[src/rtl/yonga_lz4_pkg.sv]
// rtl/yonga_lz4_pkg.sv - shared constants and types for the LZ4 source arbiter
package yonga_lz4_pkg;

    localparam int NUM_SRC  = 3;
    localparam int SRC_WB   = 0;
    localparam int SRC_UART = 1;
    localparam int SRC_LA   = 2;
    localparam int IDX_W    = 2;

    typedef enum logic {
        ST_IDLE,
        ST_LOCK
    } state_t;

    // Round-robin successor of a source index, wrapping NUM_SRC-1 back to 0.
    function automatic logic [IDX_W-1:0] next_idx(input logic [IDX_W-1:0] idx);
        return (int'(idx) == NUM_SRC - 1) ? '0 : idx + IDX_W'(1);
    endfunction

endpackage

[src/rtl/yonga_rr_pick.sv]
// rtl/yonga_rr_pick.sv - rotating-priority encoder: first requester at or after ptr
module yonga_rr_pick
    import yonga_lz4_pkg::*;
(
    input  logic [NUM_SRC-1:0] req,
    input  logic [IDX_W-1:0]   ptr,
    output logic [IDX_W-1:0]   gnt_idx,
    output logic               gnt_any
);

    int idx;

    // Scan from the farthest offset down so the closest requester to ptr wins.
    always_comb begin
        gnt_idx = '0;
        gnt_any = |req;
        idx     = 0;
        for (int off = NUM_SRC - 1; off >= 0; off--) begin
            idx = (int'(ptr) + off) % NUM_SRC;
            if (req[idx]) begin
                gnt_idx = IDX_W'(idx);
            end
        end
    end

endmodule

[src/rtl/yonga_lz4_src_arbiter.sv]
// rtl/yonga_lz4_src_arbiter.sv - frame-locked round-robin arbiter feeding the LZ4 decoder byte input
module yonga_lz4_src_arbiter
    import yonga_lz4_pkg::*;
#(
    parameter int DATA_W = 8,
    parameter int TMO_W  = 16
) (
    input  logic                        clk,
    input  logic                        rst,
    input  logic [NUM_SRC-1:0]          src_valid,
    input  logic [NUM_SRC*DATA_W-1:0]   src_data,
    input  logic [NUM_SRC-1:0]          src_last,
    output logic [NUM_SRC-1:0]          src_ready,
    output logic                        dec_valid,
    output logic [DATA_W-1:0]           dec_data,
    output logic                        dec_last,
    input  logic                        dec_ready,
    input  logic [TMO_W-1:0]            timeout_cycles,
    output logic [IDX_W-1:0]            grant_id,
    output logic                        busy,
    output logic                        dec_abort
);

    state_t             state, state_nxt;
    logic [IDX_W-1:0]   grant_q, grant_nxt;
    logic [IDX_W-1:0]   rr_ptr, rr_nxt;
    logic [IDX_W-1:0]   pick_idx;
    logic               pick_any;
    logic [TMO_W-1:0]   tmo_cnt, tmo_nxt;
    logic               g_valid, g_last, tmo_hit;
    logic [DATA_W-1:0]  g_data;

    yonga_rr_pick u_pick (
        .req     (src_valid),
        .ptr     (rr_ptr),
        .gnt_idx (pick_idx),
        .gnt_any (pick_any)
    );

    assign g_valid = src_valid[grant_q];
    assign g_last  = src_last[grant_q];
    assign g_data  = src_data[int'(grant_q)*DATA_W +: DATA_W];

    // tmo_cnt holds the quiet cycles already seen; this cycle is the next one.
    assign tmo_hit = (timeout_cycles != '0) && !g_valid &&
                     (tmo_cnt >= timeout_cycles - TMO_W'(1));

    assign busy     = (state == ST_LOCK);
    assign grant_id = grant_q;

    always_comb begin
        state_nxt = state;
        grant_nxt = grant_q;
        rr_nxt    = rr_ptr;
        tmo_nxt   = '0;
        src_ready = '0;
        dec_valid = 1'b0;
        dec_data  = '0;
        dec_last  = 1'b0;
        dec_abort = 1'b0;
        case (state)
            ST_IDLE: begin
                if (pick_any) begin
                    state_nxt = ST_LOCK;
                    grant_nxt = pick_idx;
                end
            end
            ST_LOCK: begin
                dec_valid          = g_valid;
                dec_data           = g_data;
                dec_last           = g_last;
                src_ready[grant_q] = dec_ready;
                if (g_valid && dec_ready && g_last) begin
                    state_nxt = ST_IDLE;
                    rr_nxt    = next_idx(grant_q);
                end else if (tmo_hit) begin
                    // The decoder shares rst, so no abort is signalled while reset is applied.
                    dec_abort = !rst;
                    state_nxt = ST_IDLE;
                    rr_nxt    = next_idx(grant_q);
                end else if (!g_valid) begin
                    tmo_nxt = (&tmo_cnt) ? tmo_cnt : tmo_cnt + TMO_W'(1);
                end
            end
            default: state_nxt = ST_IDLE;
        endcase
    end

    always_ff @(posedge clk) begin
        if (rst) begin
            state   <= ST_IDLE;
            grant_q <= '0;
            rr_ptr  <= '0;
            tmo_cnt <= '0;
        end else begin
            state   <= state_nxt;
            grant_q <= grant_nxt;
            rr_ptr  <= rr_nxt;
            tmo_cnt <= tmo_nxt;
        end
    end

endmodule

[config.mk]
export PLATFORM = ihp-sg13g2
export DESIGN_NAME = yonga_lz4_src_arbiter
export DESIGN_NICKNAME = d
export VERILOG_FILES = /design/src/rtl/yonga_lz4_pkg.sv /design/src/rtl/yonga_rr_pick.sv /design/src/rtl/yonga_lz4_src_arbiter.sv
export SDC_FILE = /design/constraint.sdc
export NUM_CORES = 1
export LEC_CHECK = 0
export ABC_AREA = 1
export BUFFER_PORTS_ARGS = -buffer_cell sg13g2_buf_2
export CORE_MARGIN = 22
export CORE_UTILIZATION = 50
export CTS_CLUSTER_DIAMETER = 120
export DETAILED_ROUTE_END_ITERATION = 7
export GPL_TIMING_DRIVEN = 0
export PLACE_DENSITY = 0.78
export SETUP_SLACK_MARGIN = 0.1
export SLEW_MARGIN = 20
export SYNTH_ARGS = -nofsm -noshare
export SYNTH_HDL_FRONTEND = slang
export SYNTH_SLANG_ARGS = --single-unit
[constraint.sdc]
create_clock -name clk -period 3.5 [get_ports clk]
set_input_delay 0.35 -clock clk [delete_from_list [all_inputs] [get_ports clk]]
set_output_delay 0.35 -clock clk [all_outputs]
set_load 0.03 [all_outputs]
# Word-level counts from Yosys, hierarchy flattened
# Cells that the tools add are included.
# word_totals
reg_bits,21
out_inout_bits,17
elab_cells,68
# op_classes
addsub,5
div,3
order_cmp,6
n_eq_ne,1
shift,1
mux,32
n_bitwise,2
n_reduce_logical,14
# ops
operator,n
"less-than comparator 32 x 4 -> 1 bit, second input constant",3
"modulo 32 x 3 -> 32 bit, second input constant",2
"modulo 3 x 3 -> 32 bit, second input constant",1
variable part select 24 x 6 -> 8 bit,1
two-way mux 1 bit,17
"adder 16 x 1 -> 16 bit, second input constant",1
greater-or-equal comparator 16 bit,1
AND reduction 16 bit,1
nonzero test 16 bit,1
"subtractor 16 x 1 -> 16 bit, second input constant",1
two-way mux 2 bit,6
binary-select mux 1 bit (select 2 bit),5
two-way mux 8 bit,1
logical AND 1 bit,5
OR reduction 5 bit,1
AND reduction 2 bit,2
"adder 2 x 1 -> 3 bit, second input constant",1
"adder 2 x 2 -> 3 bit, second input constant",1
AND 3 bit,1
"less-than comparator 2 x 3 -> 1 bit, second input constant",1
two-way mux 3 bit,1
OR reduction 3 bit,1
"adder 2 x 1 -> 2 bit, second input constant",1
demux 1 bit (select 2 bit),1
6 further kinds,7

# Depth between registers and ports, before layout
# Gate-level depths: netlist of run 1.
# logic_depth
word_depth,8
depth_mapped,24
mapped_depth_nobuf,23

# By module
# Synthesis of run 1 repeated with hierarchy kept, for this count alone.
# unflattened
cells_unflattened,272
hier_area_um2,3229.3
# modules_own_cells
mod,instances,cells_each,area_each_um2,seq_area_each_um2
yonga_lz4_src_arbiter,1,261,3127.6,1028.8
yonga_rr_pick,1,11,101.6,0.0

# Worst setup path before layout of run 1
# Ideal clock, no wire load.
# synth_timing
path_kind,input port to output port
start,input port timeout_cycles[0]
end,output port dec_abort
arrival_ns,1.944
required_time_ns,3.150
path_slack_ns,1.206
path_stages,15
cell_sequence,nor2_2 -> nand4_1 -> nor3_2 -> nand3_1 -> nor2_2 -> nand3_1 -> nor2_2 -> nand3_1 -> nand2_1 -> inv_1 -> nor3_2 -> nor2b_2 -> nand2_2 -> nand3_1 -> nor2_1
# synth_between
elab_chain_cells,6
# synth_rtl
element,line_no,rtl
from (decl),yonga_lz4_src_arbiter.sv:18,"input logic [TMO_W-1:0] timeout_cycles,"
subtractor 16 x 1 -> 16 bit or nonzero test 16 bit (tied branches),"yonga_lz4_src_arbiter.sv:46, yonga_lz4_src_arbiter.sv:45",
greater-or-equal comparator 16 bit or logical AND 1 bit (tied branches),"yonga_lz4_src_arbiter.sv:46, yonga_lz4_src_arbiter.sv:45",
logical AND 1 bit *,yonga_lz4_src_arbiter.sv:45,assign tmo_hit = (timeout_cycles != '0) && !g_valid &&
two-way mux 1 bit *,yonga_lz4_src_arbiter.sv:76,end else if (tmo_hit) begin
two-way mux 1 bit *,yonga_lz4_src_arbiter.sv:73,if (g_valid && dec_ready && g_last) begin
two-way mux 1 bit *,yonga_lz4_src_arbiter.sv:61,case (state)
to (decl),yonga_lz4_src_arbiter.sv:21,output logic dec_abort
# Mark *: on every way between the ends. The rest lies on a longest branch, timed or not.

# Worst setup path in the final report of run 1
# Same ends and word-level chain as after synthesis.

==> summary.md, run 1 <==
| Metric | Value |
|---|---|
| R2R depth | `15` |
| # IOs | `66` |
| PostCTS Resize Cnt | `0` |
| Clock Pin Slew Worst Setup and Hold Paths | `0.04 ns` |
| Max Transition Viols Final | `0` |
| Hold Fails Final Rpt | `0` |
| Clock power frac | `19.7%` |
| Mapped cell area | `3190 um^2` |
| WL Metal3 | `2860 um` |
| Yosys warns | `1` |
| Worst EP arrival | `2.28 ns` |
| Worst Hold Depth | `2` |
| Post-layout min period | `2.63 ns` |
| Synth area leader | `dfrbpq_1` |
| Initial antenna violation count | `0` |
| TritonCTS Sinks | `21` |
| First-pass GRT wire length | `11200 um` |
| Filler cells | `350` |
| Total CTS buffers | `5` |
| Multi-input gate area | `1870 um^2` |
| Die Area | `15300 um^2` |
| Cell Rows | `20` |
| Top cell type's share of synthesized area | `32.3%` |
| Final worst slack | `0.868 ns` |
| Critical path launch point type | `input port` |
| Antenna Cells | `0` |
| Reg area | `1030 um^2` |
| # Taps | `0` |
| F_max | `380 MHz` |
| P_leak | `138 nW` |
| Share of layout cells above drive strength 1 | `24.3%` |
| CP max FO | `4` |
| Grt ovf | `0` |
| Hold Buf Count CTS | `0` |
| Cell area after layout | `4050 um^2` |
| Post-Syn Area per Cell | `11.7 um^2` |
| Nets | `418` |
| P&R area growth vs syn | `27.0%` |
| Reg power frac | `61.6%` |
| Htree depth | `2` |
| Setup Total Neg Slack | `0 ns` |
| Pre-CTS WS | `0.850 ns` |
| Peak VDD IR | `1.71 mV` |
| Max Cap Viol | `0` |
| CTS tree | `built` |
| Final setup fails | `0` |
| Avg Vias per Cell | `5.09` |
| Crit Path Category | `in2out` |
| Initial core utilization | `52.9%` |
| CTS Root Cell | `buf_4` |
| Final core area utilization | `67.2%` |
| Die width | `124 um` |
| Synth Instances | `272` |
| Power Internal | `0.000426 W` |
| Port bufs | `65` |
| DRC Markers | `0` |
| Sequential share of the synthesized area | `32.3%` |
| Gate power share | `18.7%` |
| Clock Skew | `0.00326 ns` |
| Worst-Skew Late Latency | `0.19 ns` |
| Tcrit/Tclk final | `75.2%` |
| Setup crit end kind | `output port` |
| Post CTS Setup Buffer Count | `0` |
| Number of synthesized register bits | `21` |
| Worst Tran Pin Value | `0.274 ns` |
| GRT Resource Usage Total | `6.31%` |
| Synth cell types | `26` |
| Dpl hpwl | `5960 um` |
| Cell area after placement | `3960 um^2` |
| Power per cell area | `133 nW/um^2` |
| First-pass DRT Iterations | `4` |
| Metal4 routed WL | `208 um` |
| Relative slew slack | `89.1%` |
| Net Sw Frac | `21.0%` |
| RD Place Congestion | `0.567` |
| DR vias | `1882` |
| Routed wire length | `6940 um` |
| RSZ-0062 raised after global routing | `false` |
| Vias in the first global route | `1856` |
| Worst path required time | `3.15 ns` |
| Max-fanout violation count | `0` |
| Switching component of the power | `0.000113 W` |
| Hold WC Path Type | `in2reg` |
| Core ar. | `6020 um^2` |
| Die Span Y | `124 um` |
| Drt initial violations | `90` |
| Deepest clock path buffer count | `2` |
| Outcome | `finished clean` |
| Wl on Metal2 | `3870 um` |
| Detail Route Antenna Nets | `0` |
| Synth area leaders | `dfrbpq_1 32%, nand2_1 13%, nor2_1 9.8%` |
| Wire length per cell | `18.7 um` |
| Largest net degree at the start of global routing | `9` |
[final cells by class]
| cell class | count | share of cell area [%] |
|---|---|---|
| Buffer | 4 | 1.84 |
| Clock buffer | 5 | 1.79 |
| Clock inverter | 3 | 0.403 |
| Inverter | 39 | 5.24 |
| Multi-Input combinational cell | 207 | 46.1 |
| Sequential cell | 21 | 25.4 |
| Tie cell | 21 | 3.77 |
| Timing Repair Buffer | 70 | 15.5 |
[power groups by stage]
stage,Clock [W],Combinational [W],Sequential [W]
2_1_floorplan,0,0.0000565,0.000337
3_3_place_gp,0,0.0000973,0.000336
3_5_place_dp,0,0.000100,0.000336
4_1_cts,0.000110,0.000101,0.000332
5_1_grt,0.000118,0.000112,0.000332
6_report,0.000106,0.000101,0.000332
[cells in the mapped netlist (all sizes together)]
cell type  count
buf            4
nand2b         1
nand3         14
o21ai          3
xor2           1
dfrbpq        21
nor2          48
a21oi         27
xnor2          8
inv           39
nand4          5
nand2         61
nor2b          8
nor3          18
tiehi          1
and2           1
a221oi         3
a22oi          8
nand3b         1
[final timing paths]
check | startpoint | to | slack (ns)
worst max-delay path | timeout_cycles[0] | dec_abort | 0.87
worst min register to register | tmo_cnt[1] | tmo_cnt[1] | 0.31
worst min-delay path | rst | grant_id[0] | 0.30
worst max register to register | tmo_cnt[5] | tmo_cnt[6] | 1.57
[cell usage in the layout (no fill, tap or decap), drive strengths merged]
| master | count |
|---|---|
| xor2 | 1 |
| o21ai | 3 |
| dfrbpq | 21 |
| a221oi | 3 |
| nand3b | 1 |
| a22oi | 8 |
| a21oi | 27 |
| nand4 | 5 |
| nand3 | 14 |
| and2 | 1 |
| nor3 | 18 |
| nor2b | 8 |
| buf | 79 |
| nand2b | 1 |
| tiehi | 21 |
| inv | 42 |
| nand2 | 61 |
| xnor2 | 8 |
| nor2 | 48 |
[through the flow]
stage          total power, W  hold slack [ns]  instances
6_report             0.000539            0.301        370
5_1_grt              0.000562            0.295        370
4_1_cts              0.000543            0.294        370
3_5_place_dp         0.000436            0.297        362
3_3_place_gp         0.000433            0.296        357
2_1_floorplan        0.000394            0.273        292
[sequential cells by signal, indices dropped and copies added (netlist names)]
register / flops
grant_id: 2
tmo_cnt: 16
busy: 1
rr_ptr: 2
[metal layers]
metal	vias up	track usage (%)	part of all wire (%)
Metal4	0	0	3.0
Metal1	1069	-	-
Metal2	782	17.2	56
Metal3	31	9.11	41
Metal5	-	0	0
[logic make-up after synthesis]
kind of cell	count (synthesis)	share of synthesized area (%)
AND/OR/NAND/NOR	157	41.6
buffers and inverters	43	8.99
AO/OA/AOI/OAI	41	12.8
XOR/XNOR	9	4.10
other	1	0.228
flip-flops	21	32.3
[critical path, stage by stage]
cell     delay [ns]
buf_2          0.07
nor2_2         0.09
nand4_1        0.19
nor3_2         0.16
nand3_1        0.20
nor2_2         0.12
nand3_1        0.14
nor2_2         0.11
nand3_1        0.15
nand2_1        0.06
inv_1          0.05
a21oi_1        0.13
nand3_1        0.23
nor2_1         0.10
buf_2          0.14
(Power assumes the default switching activity.)
==> run 2: changes to the inputs <==
Clock period 3.5 ns to 2.5 ns, I/O delays scaled along.
==> summary.md, run 2 (synthesis gave the netlist of run 1 again) <==
| Metric | Value |
|---|---|
| Outcome | `finished clean` |
| Setup Total Neg Slack | `0 ns (unchanged)` |
| Htree depth | `2 (unchanged)` |
| Largest Register | `tmo_cnt` |
| RD Place Congestion | `0.567 (unchanged)` |
| Routed wire length | `7000 um (+0.84%)` |
| Share of layout cells above drive strength 1 | `24.1% (-0.19 points)` |
| Cell Rows | `20 (unchanged)` |
| CP max-delay cell | `nand4_1` |
| CP max FO | `4 (unchanged)` |
| Commonest non-fill, non-tap cell in the layout | `buf_2` |
| P_leak | `135 nW (-2.3%)` |
| Clock Skew | `0.00323 ns (-0.0000370 ns)` |
| Antenna Cells | `0 (unchanged)` |
| Detail Route Antenna Nets | `0 (unchanged)` |
| Crit Path Category | `in2out` |
| # Taps | `0 (unchanged)` |
| Fin Hold WS | `0.202 ns (-0.0994 ns)` |
| Max Cap Viol | `0 (unchanged)` |
| Vias in the first global route | `1860 (+0.22%)` |
| Initial antenna violation count | `0 (unchanged)` |
| Final setup fails | `0 (unchanged)` |
| # IOs | `66 (unchanged)` |
| F_max | `457 MHz` |
| DR vias | `1912 (+1.6%)` |
| CTS tree | `built` |
| Worst path required time | `2.25 ns (-0.90 ns)` |
| Top Family by Delay on Critical Path | `simple AND/OR/NAND/NOR gates` |
| Power Internal | `0.000597 W (+40%)` |
| Hold Fails Final Rpt | `0 (unchanged)` |
| Tcrit/Tclk final | `87.5%` |
| First-pass DRT Iterations | `4 (unchanged)` |
| Worst EP arrival | `1.94 ns (-0.34 ns)` |
| Peak VDD IR | `2.40 mV (+40%)` |
| Multi-input gate area | `1870 um^2 (unchanged)` |
| Core ar. | `6020 um^2 (unchanged)` |
| Port bufs | `65 (unchanged)` |
| Max Transition Viols Final | `0 (unchanged)` |
| Crit-path most repeated cell | `nand3_1` |
| Setup crit end kind | `output port` |
| Gate power share | `18.8% (about the same)` |
| Drt initial violations | `72 (-20%)` |
| Relative slew slack | `89.0% (about the same)` |
| CTS Root Cell | `buf_4` |
| GRT Resource Usage Total | `6.35% (+0.033 points)` |
| WP buf/inv | `3 (unchanged)` |
| Wire length per cell | `18.6 um (-1.0%)` |
| Pre-CTS WS | `-0.0172 ns (-0.867 ns)` |
| Post-layout min period | `2.19 ns` |
| Largest net degree at the start of global routing | `9 (unchanged)` |
| Final worst slack | `0.313 ns (-0.555 ns)` |
| CP max stage delay | `0.15 ns (-0.08 ns)` |
| First-pass GRT wire length | `11200 um (+0.39%)` |
| Filler cells | `349 (-0.29%)` |
| Nets | `425 (+1.7%)` |
| Die Span Y | `124 um (unchanged)` |
| RSZ-0062 raised after global routing | `false` |
| Total CTS buffers | `5 (unchanged)` |
| Clock Pin Slew Worst Setup and Hold Paths | `0.04 ns (about the same)` |
| Avg Vias per Cell | `5.07 (-0.29%)` |
| Reg power frac | `61.5% (about the same)` |
| Reg area | `1030 um^2 (unchanged)` |
| Worst-Skew Late Latency | `0.19 ns (about the same)` |
| Max FFs per register | `16 (unchanged)` |
| Die width | `124 um (unchanged)` |
| Deepest clock path buffer count | `2 (unchanged)` |
| DRC Markers | `0 (unchanged)` |
| Power per cell area | `184 nW/um^2 (+38%)` |
| Initial core utilization | `52.9% (unchanged)` |
| Die Area | `15300 um^2 (unchanged)` |
| Hold Buf Count CTS | `0 (unchanged)` |
| Total power | `0.000755 W (+40%)` |
| Net Sw Frac | `21.0% (about the same)` |
| Max-fanout violation count | `0 (unchanged)` |
| Clock power frac | `19.7% (about the same)` |
| TritonCTS Sinks | `21 (unchanged)` |
| Grt ovf | `0 (unchanged)` |
| Worst Tran Pin Value | `0.275 ns (+0.000584 ns)` |
| Hold WC Path Type | `in2reg` |
| Switching component of the power | `0.000158 W (+40%)` |
| Worst path cell trace | `buf_2 > nor2_2 > nand4_1 > nor3_2 > nand3_1 > nor2_2 > nand3_1 > nor2_2 > nand3_1 > nand2_1 > inv_1 > nor3_2 > nor2b_2 > nand2_2 > nand3_1 > nor2_1 > buf_2` |
| Dpl hpwl | `5960 um (unchanged)` |
| Most frequent cells in the layout | `66 x buf_2, 57 x nand2_1, 43 x nor2_1` |
| Critical path launch point type | `input port` |
| P&R area growth vs syn | `28.6%` |
run 2: cell count changes in the layout (fill, tap and decap cells not counted):
cell,previous run,this run
buf_1,7,13
buf_2,65,66
run 2: final timing paths:
kind                                         from          end  slack [ns]  cells past startpoint
worst max register to register         tmo_cnt[5]   tmo_cnt[6]        0.58                     15
worst min register to register         tmo_cnt[1]   tmo_cnt[1]        0.31                      2
worst min-delay path                          rst  grant_id[0]        0.20                      2
worst max-delay path            timeout_cycles[0]    dec_abort        0.31                     17
run 2: layer usage:
metal   track usage (%)  vias up  wire length, um
Metal1                -     1081                -
Metal2             17.3      789             3870
Metal3             9.11       42             2870
Metal4                0        0              259
Metal5                0        -                0
run 2: worst reg2reg max path: stages (launching register included):
cell      delay, ns
dfrbpq_1       0.22
nand4_1        0.12
nor3_1         0.16
nand3_1        0.10
nor2_1         0.08
nand3_1        0.13
nor2_1         0.14
nand3_1        0.28
nand2b_1       0.12
nor2_1         0.08
nand2_1        0.06
nor2_1         0.07
nand2_1        0.06
inv_1          0.06
nor2_1         0.09
nor3_2         0.05
run 2: timing repair:
| action | in CTS | in global routing |
|---|---|---|
| setup endpoints to repair | 1 | 9 |
| pin swaps | 2 | 4 |
| gates cloned | 0 | 0 |
| gates resized for setup | 0 | 1 |
| setup buffers | 2 | 5 |
run 2: layout make-up:
cell class | count | area share, %
Multi-Input combinational cell | 207 | 45.5
Sequential cell | 21 | 25.1
Timing Repair Buffer | 77 | 16.5
Inverter | 39 | 5.18
Tie cell | 21 | 3.72
Buffer | 4 | 1.81
Clock buffer | 5 | 1.77
Clock inverter | 3 | 0.398
run 2: per-stage QoR:
stage               instance area, um^2  utilization, %  std cells
floorplan                          3330               -        292
global placement                   3920            65.1        357
detailed placement                 3960            65.7        362
CTS                                4060            67.4        372
global route                       4100            68.1        377
finish                             4100            68.1        377
run 2: power by group through the flow:
stage	clock [W]	sequential (W)	combinational (W)
after global placement	0	0.000470	0.000136
after detailed placement	0	0.000470	0.000141
after floorplan	0	0.000472	0.0000791
final	0.000149	0.000465	0.000142
after CTS	0.000154	0.000465	0.000141
after global routing	0.000165	0.000465	0.000157
==> run 3: changes to the inputs <==
Settings changed: CORE_UTILIZATION 50 to 48, GPL_TIMING_DRIVEN 0 to unset, PLACE_DENSITY 0.78 to 0.79.
Clock period 2.5 ns to 1.8 ns, I/O delays scaled along.
==> summary.md, run 3 (synthesis gave the netlist of run 1 again) <==
| Metric | Value |
|---|---|
| Outcome | `finished with violations` |
| Violated checks | `negative setup slack` |
| Clock Skew | `0.00463 ns (+0.00140 ns)` |
| Hold WC Path Type | `in2reg` |
| CP max-delay cell | `nand4_1` |
| Crit-path most repeated cell | `nor2_2` |
| Filler cells | `345 (-1.1%)` |
| Worst path required time | `1.87 ns (-0.38 ns)` |
| CP max FO | `6 (+2)` |
| Worst EP arrival | `1.99 ns (+0.05 ns)` |
| Max FFs per register | `16 (unchanged)` |
| Initial antenna violation count | `0 (unchanged)` |
| Die Area | `15700 um^2 (+2.7%)` |
| Htree depth | `2 (unchanged)` |
| Wl on Metal2 | `3900 um (+1.0%)` |
| Metal4 routed WL | `36 um (-86%)` |
| P_leak | `143 nW (+5.4%)` |
| Max-fanout violation count | `0 (unchanged)` |
| Wire length per cell | `17.6 um (-5.4%)` |
| Worst-Skew Late Latency | `0.19 ns (about the same)` |
| Multi-input gate area | `1950 um^2 (+4.6%)` |
| RD Place Congestion | `0.622 (+9.7%)` |
| Dpl hpwl | `6180 um (+3.7%)` |
| Commonest non-fill, non-tap cell in the layout | `buf_2` |
| CTS tree | `built` |
| Deepest clock path buffer count | `2 (unchanged)` |
| TritonCTS Sinks | `21 (unchanged)` |
| Vias in the first global route | `2011 (+8.1%)` |
| Reg area | `1030 um^2 (unchanged)` |
| Share of layout cells above drive strength 1 | `27.7% (+3.6 points)` |
| Setup crit end kind | `register` |
| Most frequent cells in the layout | `66 x buf_2, 52 x nand2_1, 41 x nor2_1` |
| Worst Tran Pin Value | `0.250 ns (-0.0250 ns)` |
| WL Metal3 | `3220 um (+12%)` |
| Grt ovf | `0 (unchanged)` |
| DRC Markers | `0 (unchanged)` |
| Fin Hold WS | `0.137 ns (-0.0645 ns)` |
| Antenna Cells | `0 (unchanged)` |
| Post-layout min period | `1.92 ns` |
| GRT Resource Usage Total | `6.27% (-0.071 points)` |
| CP max stage delay | `0.13 ns (-0.02 ns)` |
| Critical path launch point type | `input port` |
| First-pass DRT Iterations | `4 (unchanged)` |
| First-pass GRT wire length | `11500 um (+2.3%)` |
| # IOs | `66 (unchanged)` |
| P&R area growth vs syn | `41.6%` |
| Peak VDD IR | `2.33 mV (-2.6%)` |
| Core ar. | `6440 um^2 (+6.9%)` |
| Die Span Y | `125 um (+1.3%)` |
| Final worst slack | `-0.124 ns (-0.437 ns)` |
| Routed wire length | `7160 um (+2.4%)` |
| Max Transition Viols Final | `0 (unchanged)` |
| Relative slew slack | `90.0% (+1.0 points)` |
| Crit Path Category | `in2reg` |
| Setup Total Neg Slack | `-1.43 ns (-1.43 ns)` |
| RSZ-0062 raised after global routing | `true` |
| Power per cell area | `239 nW/um^2 (+30%)` |
| # Taps | `0 (unchanged)` |
| Detail Route Antenna Nets | `0 (unchanged)` |
| CTS Root Cell | `buf_4` |
| DR vias | `1990 (+4.1%)` |
| Drt initial violations | `63 (-13%)` |
| Largest net degree at the start of global routing | `9 (unchanged)` |
| Final setup fails | `17 (+17)` |
| Port bufs | `65 (unchanged)` |
| F_max | `520 MHz` |
| Tcrit/Tclk final | `107%` |
| Worst path cell trace | `buf_16 > nor2_2 > nand4_1 > nor3_2 > nand3_1 > nor2_2 > nand3_1 > nor2_2 > nand3_1 > buf_2 > nor2_2 > nor3_2 > nor2b_2 > nand2_2 > buf_1 > buf_1 > nand2_2 > nand4_1 > buf_4 > buf_16 > nor3_2` |
| Largest Register | `tmo_cnt` |
| Total power | `0.00108 W (+43%)` |
| Die width | `125 um (+1.3%)` |
| Cell Rows | `21 (+5.0%)` |
| Nets | `456 (+7.3%)` |
| Avg Vias per Cell | `4.88 (-3.8%)` |
| Total CTS buffers | `5 (unchanged)` |
| Hold Fails Final Rpt | `0 (unchanged)` |
| Clock Pin Slew Worst Setup and Hold Paths | `0.04 ns (about the same)` |
| Hold Buf Count CTS | `0 (unchanged)` |
| Max Cap Viol | `0 (unchanged)` |
| Initial core utilization | `49.5% (-3.4 points)` |
## run 3: metal layers
metal	global-route usage [%]	part of all wire, %	vias to the layer above
Metal1	-	-	1149
Metal2	15.7	55	826
Metal3	10.1	45	15
Metal4	0	0.50	0
Metal5	0	0	-
## run 3: through the flow
step                      util, %  instance area [um^2]  setup WS [ns]  instances
final                        70.1                  4510         -0.124        408
after global placement       65.9                  4250         -0.165        393
after CTS                    69.0                  4450        -0.0785        406
after detailed placement     65.9                  4250         -0.198        393
after floorplan                 -                  3390        -0.0850        292
after global routing         70.1                  4510         -0.309        408
## run 3: final timing paths
check	startpoint	endpoint	slack, ns	cells past startpoint
worst max-delay path	timeout_cycles[0]	tmo_cnt[1]	-0.12	21
worst min-delay path	rst	grant_id[0]	0.14	2
worst max register to register	tmo_cnt[0]	tmo_cnt[1]	-0.02	26
worst min register to register	tmo_cnt[1]	tmo_cnt[1]	0.34	2
## run 3: what timing repair did
action / CTS / global route
gates resized for setup: 11 / 5
setup buffers: 5 / 2
endpoints found under the setup margin: 20 / 20
pin swaps: 2 / 2
## run 3: power by group
part           total, W  switching (W)  internal [W]
sequential     0.000644     0.00000506      0.000639
combinational  0.000216       0.000120     0.0000958
clock          0.000221       0.000113      0.000107
total           0.00108       0.000238      0.000842
## run 3: area by class of cell
| cell class | instances | share of cell area [%] |
|---|---|---|
| Tie cell | 21 | 3.38 |
| Inverter | 39 | 4.78 |
| Clock buffer | 5 | 1.61 |
| Clock inverter | 3 | 0.362 |
| Multi-Input combinational cell | 207 | 43.2 |
| Sequential cell | 21 | 22.8 |
| Timing Repair Buffer | 112 | 23.9 |
## run 3: worst max-delay path, delay by kind of cell
| family | cells | cell delay (ns) |
|---|---|---|
| buf+inv | 6 | 0.53 |
| simple gates | 15 | 1.30 |
